$ cat config.mk
export PLATFORM = ihp-sg13g2
export DESIGN_NAME = hbm_stream_addr_gen
export DESIGN_NICKNAME = d
export VERILOG_FILES = /design/src/rtl/hbm_pkg.sv /design/src/rtl/hbm_chnl_addr_gen.sv /design/src/rtl/hbm_stream_addr_gen.sv
export SDC_FILE = /design/constraint.sdc
export NUM_CORES = 2
export LEC_CHECK = 0
export BUFFER_PORTS_ARGS = -buffer_cell sg13g2_buf_1
export CORE_MARGIN = 20
export CORE_UTILIZATION = 40
export CTS_CLUSTER_DIAMETER = 200
export DETAILED_ROUTE_END_ITERATION = 10
export PLACE_DENSITY_LB_ADDON = 0.25
export SYNTH_ARGS = -nofsm -noshare
export SYNTH_HDL_FRONTEND = slang
export SYNTH_HIERARCHICAL = 1
export SYNTH_SLANG_ARGS = --single-unit
$ cat constraint.sdc
create_clock -name clk -period 5.45 [get_ports clk]
set_input_delay 1.3625 -clock clk [delete_from_list [all_inputs] [get_ports clk]]
set_output_delay 1.3625 -clock clk [all_outputs]
set_load 0.02 [all_outputs]
$ cat src/rtl/hbm_pkg.sv
// Shared definitions for the HBM streaming read address generator:
// FSM encoding, AXI length/4 KB constants and default parameters.
package hbm_pkg;

  localparam int HBM_NUM_CHNL_DEF   = 8;
  localparam int HBM_ADDR_WIDTH_DEF = 33;
  localparam int HBM_ID_WIDTH_DEF   = 5;
  localparam int HBM_MAX_OUTST_DEF  = 8;

  localparam int AXI_4KB_BYTES = 4096;
  localparam int AXI_4KB_BITS  = 12;
  localparam int AXI_LEN_WIDTH = 8;
  localparam int AXI_MAX_LEN   = 255;

  // Wide enough for the largest legal MAX_OUTSTANDING of 15.
  localparam int OUTST_WIDTH = 4;

  typedef enum logic [1:0] {
    ST_IDLE  = 2'd0,
    ST_ISSUE = 2'd1,
    ST_DRAIN = 2'd2
  } gen_state_e;

  function automatic logic [15:0] eff_repeat(input logic [15:0] rep);
    return (rep == 16'd0) ? 16'd1 : rep;
  endfunction

endpackage

$ cat src/rtl/hbm_chnl_addr_gen.sv
// One AXI read channel: walks addresses by stride for a number of passes and
// tracks in-flight bursts so issue is throttled at MAX_OUTSTANDING.
module hbm_chnl_addr_gen
  import hbm_pkg::*;
#(
  parameter int ADDR_WIDTH      = HBM_ADDR_WIDTH_DEF,
  parameter int MAX_OUTSTANDING = HBM_MAX_OUTST_DEF
) (
  input  logic                  clk,
  input  logic                  rst,
  input  logic                  load,
  input  logic                  issue_en,
  input  logic [ADDR_WIDTH-1:0] base_addr,
  input  logic [31:0]           stride,
  input  logic [31:0]           ops,
  input  logic [15:0]           pass_total,
  input  logic                  arready,
  input  logic                  rlast_hs,
  output logic                  arvalid,
  output logic [ADDR_WIDTH-1:0] araddr,
  output logic                  finished,
  output logic                  drained_next
);

  logic [ADDR_WIDTH-1:0]  base_q, base_d;
  logic [ADDR_WIDTH-1:0]  addr_q, addr_d;
  logic [31:0]            op_cnt_q, op_cnt_d;
  logic [15:0]            pass_cnt_q, pass_cnt_d;
  logic [OUTST_WIDTH-1:0] outst_q, outst_d;
  logic                   hs;
  logic                   ret;

  // Valid depends only on flops, so it cannot drop while stalled unless the FSM leaves ISSUE.
  assign finished     = (ops == 32'd0) || (pass_cnt_q == pass_total);
  assign arvalid      = issue_en && !finished && (outst_q < OUTST_WIDTH'(MAX_OUTSTANDING));
  assign araddr       = addr_q;
  assign hs           = arvalid && arready;
  assign ret          = rlast_hs && (outst_q != '0);
  assign drained_next = (outst_d == '0);

  always_comb begin
    base_d     = base_q;
    addr_d     = addr_q;
    op_cnt_d   = op_cnt_q;
    pass_cnt_d = pass_cnt_q;
    outst_d    = outst_q;
    if (load) begin
      base_d     = base_addr;
      addr_d     = base_addr;
      op_cnt_d   = '0;
      pass_cnt_d = '0;
    end else if (hs) begin
      if (op_cnt_q + 32'd1 == ops) begin
        op_cnt_d   = '0;
        pass_cnt_d = pass_cnt_q + 16'd1;
        addr_d     = base_q;
      end else begin
        op_cnt_d = op_cnt_q + 32'd1;
        addr_d   = addr_q + ADDR_WIDTH'(stride);
      end
    end
    if (hs && !ret) begin
      outst_d = outst_q + 1'b1;
    end else if (!hs && ret) begin
      outst_d = outst_q - 1'b1;
    end
  end

  always_ff @(posedge clk) begin
    if (rst) begin
      base_q     <= '0;
      addr_q     <= '0;
      op_cnt_q   <= '0;
      pass_cnt_q <= '0;
      outst_q    <= '0;
    end else begin
      base_q     <= base_d;
      addr_q     <= addr_d;
      op_cnt_q   <= op_cnt_d;
      pass_cnt_q <= pass_cnt_d;
      outst_q    <= outst_d;
    end
  end

  always_ff @(posedge clk) begin
    if (!rst && hs && rlast_hs && (outst_q != '0)) begin
      assert (outst_d == outst_q);
    end
  end

endmodule

$ cat src/rtl/hbm_stream_addr_gen.sv
// Multi-channel HBM read address generator: global IDLE/ISSUE/DRAIN control,
// latched job configuration and the done/aborted completion pulse.
module hbm_stream_addr_gen
  import hbm_pkg::*;
#(
  parameter int NUM_CHNL        = HBM_NUM_CHNL_DEF,
  parameter int ADDR_WIDTH      = HBM_ADDR_WIDTH_DEF,
  parameter int ID_WIDTH        = HBM_ID_WIDTH_DEF,
  parameter int MAX_OUTSTANDING = HBM_MAX_OUTST_DEF
) (
  input  logic                           clk,
  input  logic                           rst,
  input  logic                           start,
  input  logic                           abort,
  input  logic [ADDR_WIDTH-1:0]          cfg_init_addr,
  input  logic [ADDR_WIDTH-1:0]          cfg_chnl_offset,
  input  logic [31:0]                    cfg_stride,
  input  logic [31:0]                    cfg_ops,
  input  logic [AXI_LEN_WIDTH-1:0]       cfg_burst_len,
  input  logic [15:0]                    cfg_repeat,
  output logic [NUM_CHNL-1:0]            m_arvalid,
  input  logic [NUM_CHNL-1:0]            m_arready,
  output logic [NUM_CHNL*ADDR_WIDTH-1:0] m_araddr,
  output logic [NUM_CHNL*8-1:0]          m_arlen,
  output logic [NUM_CHNL*ID_WIDTH-1:0]   m_arid,
  input  logic [NUM_CHNL-1:0]            m_rlast_hs,
  output logic                           busy,
  output logic                           done,
  output logic                           aborted
);

  gen_state_e               state_q, state_d;
  logic [31:0]              stride_q, stride_d;
  logic [31:0]              ops_q, ops_d;
  logic [AXI_LEN_WIDTH-1:0] len_q, len_d;
  logic [15:0]              pass_total_q, pass_total_d;
  logic                     abort_flag_q, abort_flag_d;
  logic                     busy_q, busy_d;
  logic                     done_q, done_d;
  logic                     aborted_q, aborted_d;
  logic                     load;
  logic [NUM_CHNL-1:0]      chnl_finished;
  logic [NUM_CHNL-1:0]      chnl_drained;

  assign busy    = busy_q;
  assign done    = done_q;
  assign aborted = aborted_q;

  // DRAIN is skipped when nothing is in flight, so an empty job completes two cycles after start.
  always_comb begin
    state_d      = state_q;
    stride_d     = stride_q;
    ops_d        = ops_q;
    len_d        = len_q;
    pass_total_d = pass_total_q;
    abort_flag_d = abort_flag_q;
    done_d       = 1'b0;
    aborted_d    = 1'b0;
    load         = 1'b0;
    case (state_q)
      ST_IDLE: begin
        if (start) begin
          load         = 1'b1;
          state_d      = ST_ISSUE;
          stride_d     = cfg_stride;
          ops_d        = cfg_ops;
          len_d        = cfg_burst_len;
          pass_total_d = eff_repeat(cfg_repeat);
          abort_flag_d = 1'b0;
        end
      end
      ST_ISSUE: begin
        if (abort) begin
          abort_flag_d = 1'b1;
          state_d      = ST_DRAIN;
        end else if (&chnl_finished) begin
          if (&chnl_drained) begin
            state_d = ST_IDLE;
            done_d  = 1'b1;
          end else begin
            state_d = ST_DRAIN;
          end
        end
      end
      ST_DRAIN: begin
        if (abort) begin
          abort_flag_d = 1'b1;
        end
        if (&chnl_drained) begin
          state_d   = ST_IDLE;
          done_d    = 1'b1;
          aborted_d = abort_flag_d;
        end
      end
      default: state_d = ST_IDLE;
    endcase
    busy_d = (state_d != ST_IDLE);
  end

  always_ff @(posedge clk) begin
    if (rst) begin
      state_q      <= ST_IDLE;
      stride_q     <= '0;
      ops_q        <= '0;
      len_q        <= '0;
      pass_total_q <= '0;
      abort_flag_q <= 1'b0;
      busy_q       <= 1'b0;
      done_q       <= 1'b0;
      aborted_q    <= 1'b0;
    end else begin
      state_q      <= state_d;
      stride_q     <= stride_d;
      ops_q        <= ops_d;
      len_q        <= len_d;
      pass_total_q <= pass_total_d;
      abort_flag_q <= abort_flag_d;
      busy_q       <= busy_d;
      done_q       <= done_d;
      aborted_q    <= aborted_d;
    end
  end

  for (genvar c = 0; c < NUM_CHNL; c++) begin : g_chnl
    hbm_chnl_addr_gen #(
      .ADDR_WIDTH     (ADDR_WIDTH),
      .MAX_OUTSTANDING(MAX_OUTSTANDING)
    ) u_chnl (
      .clk         (clk),
      .rst         (rst),
      .load        (load),
      .issue_en    (state_q == ST_ISSUE),
      .base_addr   (cfg_init_addr + ADDR_WIDTH'(c) * cfg_chnl_offset),
      .stride      (stride_q),
      .ops         (ops_q),
      .pass_total  (pass_total_q),
      .arready     (m_arready[c]),
      .rlast_hs    (m_rlast_hs[c]),
      .arvalid     (m_arvalid[c]),
      .araddr      (m_araddr[c*ADDR_WIDTH +: ADDR_WIDTH]),
      .finished    (chnl_finished[c]),
      .drained_next(chnl_drained[c])
    );
    assign m_arlen[c*8 +: 8]              = len_q;
    assign m_arid[c*ID_WIDTH +: ID_WIDTH] = ID_WIDTH'(c);
  end

endmodule

$ cat ihp-sg13g2_excerpts/config.mk
# From ihp-sg13g2/config.mk (excerpt)
# A value set with ?= is a default, which the design's own settings replace.
export DONT_USE_CELLS += \
sg13g2_lgcp_1 \
sg13g2_sighold \
sg13g2_slgcp_1 \
sg13g2_dfrbp_2
export IO_PLACER_V ?= Metal2
export IO_PLACER_H ?= Metal3
export CORE_MARGIN ?= 17.5
export PLACE_DENSITY ?= 0.65
export MIN_ROUTING_LAYER    ?= Metal2
export MAX_ROUTING_LAYER    ?= Metal5
$ cat ihp-sg13g2_excerpts/tech.lef
# From ihp-sg13g2/lef/sg13g2_tech.lef (excerpt)
LAYER Metal2
  TYPE ROUTING ;
  DIRECTION VERTICAL ;
  PITCH 0.48 ;
  WIDTH 0.20 ;
END Metal2
LAYER Metal3
  TYPE ROUTING ;
  DIRECTION HORIZONTAL ;
  PITCH 0.42 ;
  WIDTH 0.20 ;
END Metal3
LAYER Metal4
  TYPE ROUTING ;
  DIRECTION VERTICAL ;
  PITCH 0.48 ;
  WIDTH 0.20 ;
END Metal4
LAYER Metal5
  TYPE ROUTING ;
  DIRECTION HORIZONTAL ;
  PITCH 0.42 ;
  WIDTH 0.20 ;
END Metal5
# From ihp-sg13g2/lef/sg13g2_stdcell.lef (excerpt)
SITE CoreSite
  CLASS CORE ;
  SIZE 0.48 BY 3.78 ;
END CoreSite
$ cat ihp-sg13g2_excerpts/setRC.tcl
# From ihp-sg13g2/setRC.tcl (excerpt)
# kohm/um and pF/um, for estimates until the routed wires are extracted.
set_layer_rc -layer Metal2 -resistance 2.53519E-03 -capacitance 1.69121E-04
set_layer_rc -layer Metal3 -resistance 1.54329E-03 -capacitance 1.82832E-04
set_layer_rc -layer Metal4 -resistance 6.31424E-04 -capacitance 1.66454E-04
set_layer_rc -layer Metal5 -resistance 6.84051E-04 -capacitance 8.57431E-05
set_wire_rc -signal -resistance 2.07259E-03 -capacitance 1.73072E-04
set_wire_rc -clock -resistance 2.48603E-03 -capacitance 1.44812E-04
$ cat ihp-sg13g2_excerpts/cells.lib
/* An excerpt, not the whole library; the values are those that the flow read. It holds, for a
   selection of cell families, the type with the most total area after synthesis. Some cells of the
   worst setup path after synthesis are included. Some of that path's arcs have their delay table,
   in full. Of an arc's conditions, only those that set its delay on the path are kept. The other
   tables are samples, cut to their first index points. Other cells, attributes and tables are
   omitted. */
/* ihp-sg13g2/lib/sg13g2_stdcell_typ_1p20V_25C.lib */
library (sg13g2_stdcell_typ_1p20V_25C) {
  delay_model : table_lookup;
  capacitive_load_unit (1,pf);
  leakage_power_unit : "1pW";
  time_unit : "1ns";
  voltage_unit : "1V";
  input_threshold_pct_fall : 50;
  input_threshold_pct_rise : 50;
  nom_temperature : 25;
  nom_voltage : 1.2;
  output_threshold_pct_fall : 50;
  output_threshold_pct_rise : 50;
  slew_lower_threshold_pct_fall : 20;
  slew_lower_threshold_pct_rise : 20;
  slew_upper_threshold_pct_fall : 80;
  slew_upper_threshold_pct_rise : 80;
  operating_conditions (sg13g2_stdcell_typ_1p20V_25C) {
    process : 1;
    temperature : 25;
    voltage : 1.2;
  }
  lu_table_template (TIMING_DELAY_7x7ds1) {
    variable_1 : input_net_transition;
    variable_2 : total_output_net_capacitance;
  }
  power_lut_template (passive_POWER_7x1ds1) {
    variable_1 : input_transition_time;
  }
  cell (sg13g2_a21oi_1) {
    area : 9.072;
    cell_leakage_power : 114.477;
    pin (Y) {
      direction : "output";
      function : "!((A1*A2)+B1)";
      max_capacitance : 0.3;
    }
    pin (A1) {
      direction : "input";
      capacitance : 0.00301392;
    }
    pin (A2) {
      direction : "input";
      capacitance : 0.00304949;
    }
    pin (B1) {
      direction : "input";
      capacitance : 0.00287829;
    }
  }
  cell (sg13g2_a21oi_2) {
    area : 14.5152;
    pin (Y) {
      direction : "output";
      function : "!((A1*A2)+B1)";
      max_capacitance : 0.6;
      timing () {
        related_pin : "B1";
        timing_sense : negative_unate;
        timing_type : combinational;
        when : "(A1 * !A2)";
        cell_rise (TIMING_DELAY_7x7ds1) {
          index_1 ("0.0186, 0.0966, 0.174, 0.3294, 0.6408, 1.263, 2.5074");
          index_2 ("0.001, 0.0468, 0.078, 0.1296, 0.216, 0.36, 0.6");
          values ( \
            "0.0401992, 0.177198, 0.267732, 0.416975, 0.666553, 1.08196, 1.77466", \
            "0.0660543, 0.212434, 0.303201, 0.452871, 0.702881, 1.11871, 1.81278", \
            "0.0811689, 0.246335, 0.338157, 0.487712, 0.737717, 1.15453, 1.84717", \
            "0.101726, 0.305888, 0.406276, 0.560024, 0.810386, 1.22611, 1.91903", \
            "0.129708, 0.396979, 0.519972, 0.694218, 0.957056, 1.37613, 2.06865", \
            "0.166471, 0.522301, 0.680492, 0.899651, 1.20706, 1.66057, 2.36242", \
            "0.214104, 0.6855, 0.900527, 1.18816, 1.58371, 2.13, 2.91472" \
          );
        }
      }
    }
    pin (A1) {
      direction : "input";
      capacitance : 0.00581304;
    }
    pin (A2) {
      direction : "input";
      capacitance : 0.00608028;
    }
    pin (B1) {
      direction : "input";
      capacitance : 0.00564011;
    }
  }
  cell (sg13g2_dfrbpq_1) {
    area : 48.9888;
    cell_leakage_power : 510.516;
    pin (Q) {
      direction : "output";
      function : "IQ";
      max_capacitance : 0.3;
    }
    pin (CLK) {
      direction : "input";
      capacitance : 0.00276968;
      internal_power () {
        rise_power (passive_POWER_7x1ds1) {
          index_1 ("0.0186, 0.0966");
          values ( \
            "0.0110468, 0.0106605" \
          );
        }
      }
    }
    pin (D) {
      direction : "input";
      capacitance : 0.00141962;
    }
    pin (RESET_B) {
      direction : "input";
      capacitance : 0.00508666;
    }
    ff (IQ,IQN) {
      clear : "RESET_B'";
      clocked_on : "CLK";
      next_state : "D";
    }
  }
  cell (sg13g2_nand2_1) {
    area : 7.2576;
    cell_leakage_power : 81.2456;
    pin (Y) {
      direction : "output";
      function : "!(A*B)";
      max_capacitance : 0.3;
      timing () {
        related_pin : "B";
        timing_sense : negative_unate;
        timing_type : combinational;
        cell_fall (TIMING_DELAY_7x7ds1) {
          index_1 ("0.0186, 0.0966, 0.174, 0.3294, 0.6408, 1.263, 2.5074");
          index_2 ("0.001, 0.0234, 0.039, 0.0648, 0.108, 0.18, 0.3");
          values ( \
            "0.0350609, 0.128175, 0.191859, 0.297118, 0.473446, 0.766725, 1.25585", \
            "0.0596944, 0.16506, 0.229528, 0.335047, 0.5114, 0.805367, 1.2942", \
            "0.0739712, 0.196359, 0.264002, 0.370969, 0.547623, 0.84148, 1.33094", \
            "0.0923331, 0.247586, 0.323694, 0.43819, 0.618674, 0.913244, 1.40263", \
            "0.116725, 0.327295, 0.421046, 0.55329, 0.750662, 1.05624, 1.54838", \
            "0.151386, 0.445147, 0.56843, 0.735453, 0.970356, 1.31214, 1.83084", \
            "0.202186, 0.606791, 0.781096, 1.00635, 1.30755, 1.72415, 2.31785" \
          );
        }
      }
    }
    pin (A) {
      direction : "input";
      capacitance : 0.00288593;
    }
    pin (B) {
      direction : "input";
      capacitance : 0.00297812;
    }
  }
  cell (sg13g2_o21ai_1) {
    area : 9.072;
    cell_leakage_power : 126.64;
    pin (Y) {
      direction : "output";
      function : "!((A1+A2)*B1)";
      max_capacitance : 0.3;
      timing () {
        related_pin : "B1";
        timing_sense : negative_unate;
        timing_type : combinational;
        when : "(!A1 * A2)";
        cell_rise (TIMING_DELAY_7x7ds1) {
          index_1 ("0.0186, 0.0966, 0.174, 0.3294, 0.6408, 1.263, 2.5074");
          index_2 ("0.001, 0.0234, 0.039, 0.0648, 0.108, 0.18, 0.3");
          values ( \
            "0.0262113, 0.103863, 0.156151, 0.242507, 0.386914, 0.627693, 1.0289", \
            "0.049992, 0.147256, 0.200681, 0.287231, 0.43188, 0.672791, 1.0747", \
            "0.0625123, 0.18345, 0.241251, 0.329751, 0.474512, 0.715363, 1.11694", \
            "0.0802571, 0.241576, 0.311932, 0.411152, 0.56194, 0.803997, 1.20556", \
            "0.103777, 0.328262, 0.421662, 0.547293, 0.722422, 0.979961, 1.38616", \
            "0.13537, 0.446501, 0.576663, 0.744918, 0.972709, 1.28196, 1.72688", \
            "0.176977, 0.604649, 0.788552, 1.02673, 1.33513, 1.7471, 2.29607" \
          );
        }
      }
    }
    pin (A1) {
      direction : "input";
      capacitance : 0.00337155;
    }
    pin (A2) {
      direction : "input";
      capacitance : 0.0033406;
    }
    pin (B1) {
      direction : "input";
      capacitance : 0.00320963;
    }
  }
  cell (sg13g2_xnor2_1) {
    area : 14.5152;
    cell_leakage_power : 194.767;
    pin (Y) {
      direction : "output";
      function : "!(A^B)";
      max_capacitance : 0.3;
    }
    pin (A) {
      direction : "input";
      capacitance : 0.00562179;
    }
    pin (B) {
      direction : "input";
      capacitance : 0.00508831;
    }
  }
}
# Yosys cells after proc, flatten, opt, wreduce, memory -nomap -nowiden
# Cells that the tools add are included.
# op_classes
n_eq_ne,19
n_bitwise,2
n_lt_le_gt_ge,8
mux,64
n_mul,4
add_sub_neg,47
reduce_logical,124
# op_table
operator,count
2-to-1 mux 33 bit,24
adder 33 x 32 -> 33 bit,8
"adder 32 x 1 -> 32 bit, second input constant",8
equality test 32 bit,8
2-to-1 mux 32 bit,8
adder 33 bit,7
"adder 16 x 1 -> 16 bit, second input constant",8
equality test 16 bit,8
"multiplier 3 x 33 -> 33 bit, first input constant",2
2-to-1 mux 4 bit,16
logical AND 1 bit,48
"multiplier 2 x 33 -> 32 bit, first input constant",1
"multiplier 2 x 33 -> 33 bit, first input constant",1
"adder 4 x 1 -> 4 bit, second input constant",8
logical NOT 32 bit,1
logical NOT 4 bit,8
"less-than comparator 4 bit, second input constant",8
nonzero test 4 bit,8
"subtractor 4 x 1 -> 4 bit, second input constant",8
logical NOT 1 bit,24
AND reduction 2 bit,10
nonzero test 2 bit,10
logical NOT 16 bit,1
2-to-1 mux 16 bit,1
other kinds (13),34
# totals
input_bits,174
out_inout_bits,379
word_cells,317
regBits,1038

# Depth between registers and ports, before layout
# depth
depth_word,17
depth_mapped,35
mapped_depth_nobuf,26

# Modules after synthesis
# Netlist, hierarchy kept.
# by_module_without_submodules
mod,cells_per_inst,n_inst,seq_area_each_um2,area_per_inst_um2
hbm_chnl_addr_gen (g_chnl[1].u_chnl ...),1252,7,5780.7,16636.7
hbm_stream_addr_gen,3860,1,4604.9,42122.2
hbm_chnl_addr_gen (g_chnl[0].u_chnl),1354,1,5780.7,17674.4

# Worst setup path after synthesis
# Ideal clock, no wire load.
# synth_timing
kind,in2reg
startpoint,input cfg_chnl_offset[2]
endpoint,register g_chnl[6].u_chnl.addr_q[32]
n_path_buf,7
arrival_time_ns,4.659
t_required_ns,5.323
setup_slack_ns,0.664
setup_ns,0.127
stages,33
cell_sequence,buf_8 -> and2_1 -> buf_2 -> mux2_1 -> mux2_1 -> a21o_1 -> buf_2 -> and3_1 -> a221oi_1 -> buf_2 -> a21oi_2 -> or4_1 -> buf_8 -> a22oi_1 -> buf_4 -> a21oi_2 -> nor4_2 -> a21oi_2 -> o21ai_1 -> buf_4 -> a221oi_1 -> nor4_2 -> nand3_1 -> a21oi_2 -> nor4_2 -> a21o_1 -> o21ai_1 -> o21ai_1 -> xnor2_1 -> inv_1 -> a21oi_1 -> nand2_1 -> o21ai_1
# synth_via
elab_chain_cells,3
# synth_rtl
element,line,rtl
"start, declared",hbm_stream_addr_gen.sv:16,"input logic [ADDR_WIDTH-1:0] cfg_chnl_offset,"
multiplier 2 x 33 -> 32 bit,hbm_stream_addr_gen.sv:133,".base_addr (cfg_init_addr + ADDR_WIDTH'(c) * cfg_chnl_offset),"
adder 33 bit,hbm_stream_addr_gen.sv:133,
2-to-1 mux 33 bit,hbm_chnl_addr_gen.sv:47,if (load) begin
"end signal, assigned",hbm_chnl_addr_gen.sv:78,addr_q <= addr_d;
"end, declared",hbm_chnl_addr_gen.sv:26,"logic [ADDR_WIDTH-1:0] addr_q, addr_d;"
# No other way between the ends.
# A chain may end at the register's enable or synchronous reset.

# Final worst setup path
# layout_timing
startpoint,input cfg_chnl_offset[4]
endpoint,register g_chnl[5].u_chnl.addr_q[30]
# layout_via
elab_chain_cells,3
# layout_rtl
element,line
multiplier 3 x 33 -> 33 bit,hbm_stream_addr_gen.sv:133
adder 33 bit,hbm_stream_addr_gen.sv:133
2-to-1 mux 33 bit,hbm_chnl_addr_gen.sv:47
"end signal, assigned",hbm_chnl_addr_gen.sv:78
"end, declared",hbm_chnl_addr_gen.sv:26
# No other way between the ends.

# The excerpt's cells in the synthesized netlist
# synth_cells_by_type
cell,count,area_um2
dfrbpq_1,1038,50850.4
a21oi_1,1425,12927.6
o21ai_1,1352,12265.3
nand2_1,1604,11641.2
xnor2_1,765,11104.1
a21oi_2,23,333.8
types not in the excerpt (40),7771,77131.0
total,13978,176253.5

# Slew, load and delay along the worst setup path after synthesis
# Ideal clock, no wire load.
# synth_path_start
kind,in2reg
input_arrival_ns,1.3625
# synth_arcs
cell,arc,edges,in_slew_ns,load_cap_pF,arc_delay_ns,t_out_ns
buf_8,A to X,rise to rise,0.0000,0.0255,0.0564,1.4189
and2_1,A to X,rise to rise,0.0254,0.0027,0.0742,1.4931
buf_2,A to X,rise to rise,0.0254,0.0137,0.0788,1.5719
mux2_1,A0 to X,rise to rise,0.0399,0.0153,0.1318,1.7037
mux2_1,S to X,rise to fall,0.0788,0.0028,0.1696,1.8733
a21o_1,A2 to X,fall to fall,0.0358,0.0026,0.1120,1.9853
buf_2,A to X,fall to fall,0.0270,0.0103,0.0775,2.0628
and3_1,C to X,fall to fall,0.0295,0.0030,0.0796,2.1424
a221oi_1,B2 to Y,fall to rise,0.0227,0.0027,0.1237,2.2660
buf_2,A to X,rise to rise,0.1040,0.0155,0.1184,2.3844
a21oi_2,A2 to Y,rise to fall,0.0461,0.0054,0.0602,2.4446
or4_1,A to X,fall to fall,0.0443,0.0084,0.2238,2.6684
[... 9 more ...],n/a,n/a,n/a,n/a,n/a,n/a
nor4_2,A to Y,fall to rise,0.0904,0.0029,0.1462,3.7200
nand3_1,A to Y,rise to fall,0.0940,0.0133,0.1494,3.8694
a21oi_2,B1 to Y,fall to rise,0.1388,0.0057,0.0904,3.9598
nor4_2,A to Y,rise to fall,0.0690,0.0115,0.0645,4.0242
a21o_1,A2 to X,fall to fall,0.0584,0.0031,0.1226,4.1469
o21ai_1,B1 to Y,fall to rise,0.0282,0.0092,0.0584,4.2052
o21ai_1,A2 to Y,rise to fall,0.1298,0.0056,0.0912,4.2964
xnor2_1,A to Y,fall to rise,0.0565,0.0058,0.0968,4.3933
inv_1,A to Y,rise to fall,0.0869,0.0030,0.0440,4.4373
a21oi_1,A1 to Y,fall to rise,0.0291,0.0062,0.0814,4.5187
nand2_1,B to Y,rise to fall,0.0853,0.0032,0.0661,4.5848
o21ai_1,A2 to Y,fall to rise,0.0513,0.0014,0.0738,4.6586
# synth_capture
arrival_time_ns,4.6586
t_required_ns,5.3226
setup_slack_ns,0.6640

==> results.py <==
metrics = {
    "flow_run": {
        "drv_cap": 0,
    },
    "yosys": {
        "postSynthAreaPerCell_um2": 12.6,
        "synth.area.top_cells": "dfrbpq_1 (29%), a21oi_1 (7.3%), o21ai_1 (7.0%)",
        "ys_types": 46,
        "synth_seq_cells": 1038,
        "netlist_area_um2": 176000,
        "syn-instance-count": 14000,
        "synth_flop_cell": "dfrbpq_1",
        "synth_area_leader_cell": "dfrbpq_1",
        "ys_seq_area_share_pct": 28.9,
        "ys_warn_count": 11,
        "synth_top_cell_area_share_pct": 28.9,
    },
    "floorplanning": {
        "die_y_um": 704,
        "initial_utilization_pct": 40.4,
        "tapCellCount": 0,
        "die_w_um": 704,
        "ioPinCount": 553,
        "fp.coreArea_um2": 436000,
        "dieArea_um2": 495000,
        "rows": 174,
    },
    "worst_setup_path": {
        "r2r-end": "g_chnl[3].u_chnl/araddr[12]$_SDFFE_PP0P_",
        "cpMaxStageDelayCell": "o21ai_1",
        "cpMostUsedCell": "buf_1",
        "start_kind": "input port",
        "worstReg2RegStart": "g_chnl[3].u_chnl/op_cnt_q[3]$_SDFFE_PP0P_",
        "crit_required_ns": 5.75,
        "reg2reg_slack_ns": 1.66,
        "end_kind": "register",
        "reg2reg_depth": 18,
        "cpPeakStageDelay_ns": 0.24,
        "cp_max_fo": 6,
        "worst-endpoint-arrival_ns": 5.49,
        "worst-setup-path-type": "in -> reg",
    },
    "layout": {
        "ff_latch_area_um2": 50900,
        "layout_commonest_cell": "buf_1",
        "final_cell_mix": "buf_1 (1993), nand2_1 (1604), a21oi_1 (1425)",
        "multiInputGateArea_um2": 109000,
        "final_cells": 15900,
        "drive_above_1_share_pct": 2.59,
        "syn2layout_area_growth_pct": 10.5,
        "fillerInstances": 27600,
        "postLayoutCoreUtil_pct": 44.6,
        "layout.nets": 16100,
        "fin_area_um2": 195000,
    },
    "worst_hold_path": {
        "holdPathStages": 2,
        "min-delay-start": "len_q[6]$_SDFFE_PP0P_",
        "min_to": "len_q[6]$_SDFFE_PP0P_",
        "hp-class": "reg -> reg",
    },
    "route": {
        "drt-pass1-iter-count": 5,
        "dr_wl_metal4_um": 45400,
        "drt_wl_total_um": 564000,
        "metal2_length_um": 262000,
        "wl_metal3_um": 253000,
        "ant_nets": 0,
        "post_drt_wl_per_cell_um": 35.5,
        "dr_total_vias": 107000,
        "drc": 0,
        "via_per_inst": 6.73,
        "drtIter0Drc": 8848,
    },
    "run_status": {
        "status": "finished, violations left",
        "violations": "max-fanout violations",
    },
    "clocking": {
        "post-cts-setup-buffer-count": 0,
        "hold_buffers": 0,
        "numCtsBuffers": 180,
        "cts_tree": "done",
        "ctsResizeCount": 0,
        "clockBufferDepth": 4,
        "htreeDepth": 5,
        "cts_sinks": 1038,
        "insertion_delay_ns": 0.46,
        "cts_root_buffer": "buf_16",
        "clkTransAtPathRegs_ns": 0.03,
    },
    "timing": {
        "period_needed_ns": 5.19,
        "hold_violations": 0,
        "tns_ns": 0,
        "hold_ws_ns": 0.295,
        "rsz0062_at_grt": "false",
        "setup_viol": 0,
        "maxSlewViolCount": 0,
        "setup_ws_ns": 0.262,
        "worstMarginPinSlew_ns": 0.739,
        "finalCritPeriodShare_pct": 95.2,
        "drv_fanout": 3,
        "max_slew_margin_pct": 70.5,
        "finClkSkew_ns": 0.0265,
        "fmax_ghz": 0.193,
    },
    "place": {
        "hpwl_um": 468000,
        "dp.cells": 15700,
        "placed_area_um2": 186000,
        "place_ws_ns": -0.139,
        "gp_congestion": 0.526,
        "portBuffers": 512,
    },
    "power": {
        "intPower_mw": 17.7,
        "power.total_mw": 24.6,
        "peakVddDrop_v": 0.0115,
        "switchingPower_mw": 6.88,
        "combPwrFrac_pct": 22.3,
        "p_clk_share_pct": 30.9,
        "p_leak_nw": 15700,
        "seqPwrFrac_pct": 46.7,
        "netSwitchingFraction_pct": 27.9,
        "power_density_nw_per_um2": 127,
    },
    "grt": {
        "grt_busiest_layer": "Metal2",
        "grt_pass1_wl_um": 795000,
        "grt_pass1_vias": 99000,
        "grt-ovfl-total": 0,
        "use_metal4_pct": 1.02,
        "grt_use_total_pct": 14.1,
        "metal3_usage_pct": 22.9,
        "grt_max_degree": 17,
        "antenna_found_initial": 20,
        "grtUsagemetal2_pct": 33.1,
    },
}
[critical path: cells and delay by family]
| family | cells | cell delay [ns] |
|---|---|---|
| AND/OR/NAND/NOR | 6 | 0.79 |
| AO/OA/AOI/OAI | 13 | 1.72 |
| XOR/XNOR | 4 | 0.72 |
| buffers and inverters | 6 | 0.88 |
[how the worst max path moves through the flow]
stage	startpoint	end	slack (ns)
CTS	cfg_chnl_offset[4]	g_chnl[5].u_chnl/araddr[30]$_SDFFE_PP0P_	0.47
detailed placement	cfg_chnl_offset[4]	g_chnl[5].u_chnl/araddr[30]$_SDFFE_PP0P_	-0.14
finish	cfg_chnl_offset[4]	g_chnl[5].u_chnl/araddr[30]$_SDFFE_PP0P_	0.26
floorplan	cfg_chnl_offset[2]	g_chnl[6].u_chnl/araddr[32]$_SDFFE_PP0P_	0.66
global route	cfg_chnl_offset[4]	g_chnl[5].u_chnl/araddr[32]$_SDFFE_PP0P_	0.05
global placement	cfg_chnl_offset[4]	g_chnl[5].u_chnl/araddr[30]$_SDFFE_PP0P_	-0.08
[cells by family after synthesis]
| family | share of synthesized area (%) |
|---|---|
| and+or+nand+nor | 29.7 |
| buffers and inverters | 9.02 |
| other | 0.0412 |
| AOI/OAI and AO/OA | 20.9 |
| xor gates and xnor gates | 10.0 |
| muxes | 1.51 |
| DFF | 28.9 |
[flip-flops by register name, indices dropped and copies added (netlist names)]
register                  flops
abort_flag_q                  1
busy                          1
g_chnl.u_chnl/base_q        264
g_chnl.u_chnl/op_cnt_q      256
done                          1
g_chnl.u_chnl/pass_cnt_q    128
len_q                         8
g_chnl.u_chnl/outst_q        32
aborted                       1
ops_q                        32
pass_total_q                 16
stride_q                     32
state_q                       2
g_chnl.u_chnl/araddr        264
[routing by layer]
metal,vias up,share of wire (%)
Metal4,149,8.0
Metal1,51500,-
Metal5,-,0.53
Metal2,50600,47
Metal3,4725,45
[cell type report]
type                       instances  area share, %
tie                             1078           4.02
inverter                         532           1.50
timing repair buffer            2066           7.83
antenna                           11         0.0307
sequential                      1038           26.1
clock inverter                     1        0.00280
clock buffer                     185           4.30
multi-input combinational      11000           56.2
[power by group through the flow]
stage | registers [mW] | logic [mW] | clock network (mW)
after floorplan | 11.6 | 3.31 | 0
after global placement | 11.6 | 5.43 | 0
after detailed placement | 11.6 | 5.45 | 0
after CTS | 11.5 | 5.48 | 7.61
after global routing | 11.6 | 6.04 | 7.92
final | 11.5 | 5.51 | 7.62
[cell usage after synthesis, drive strengths merged (110+ instances only)]
library cell  number
nand3            447
nand4            343
and2             323
dfrbpq          1038
or2              188
a21oi           1448
nand2           1608
nor2b            174
mux2             142
xor2             451
nor4             248
a22oi            410
and3             110
xnor2            765
buf             1410
a21o             316
o21ai           1352
nand2b           349
inv              532
a221oi           194
nand3b           187
nor2            1321
nor3             392
Note: power is estimated with default switching activity, not from simulation.
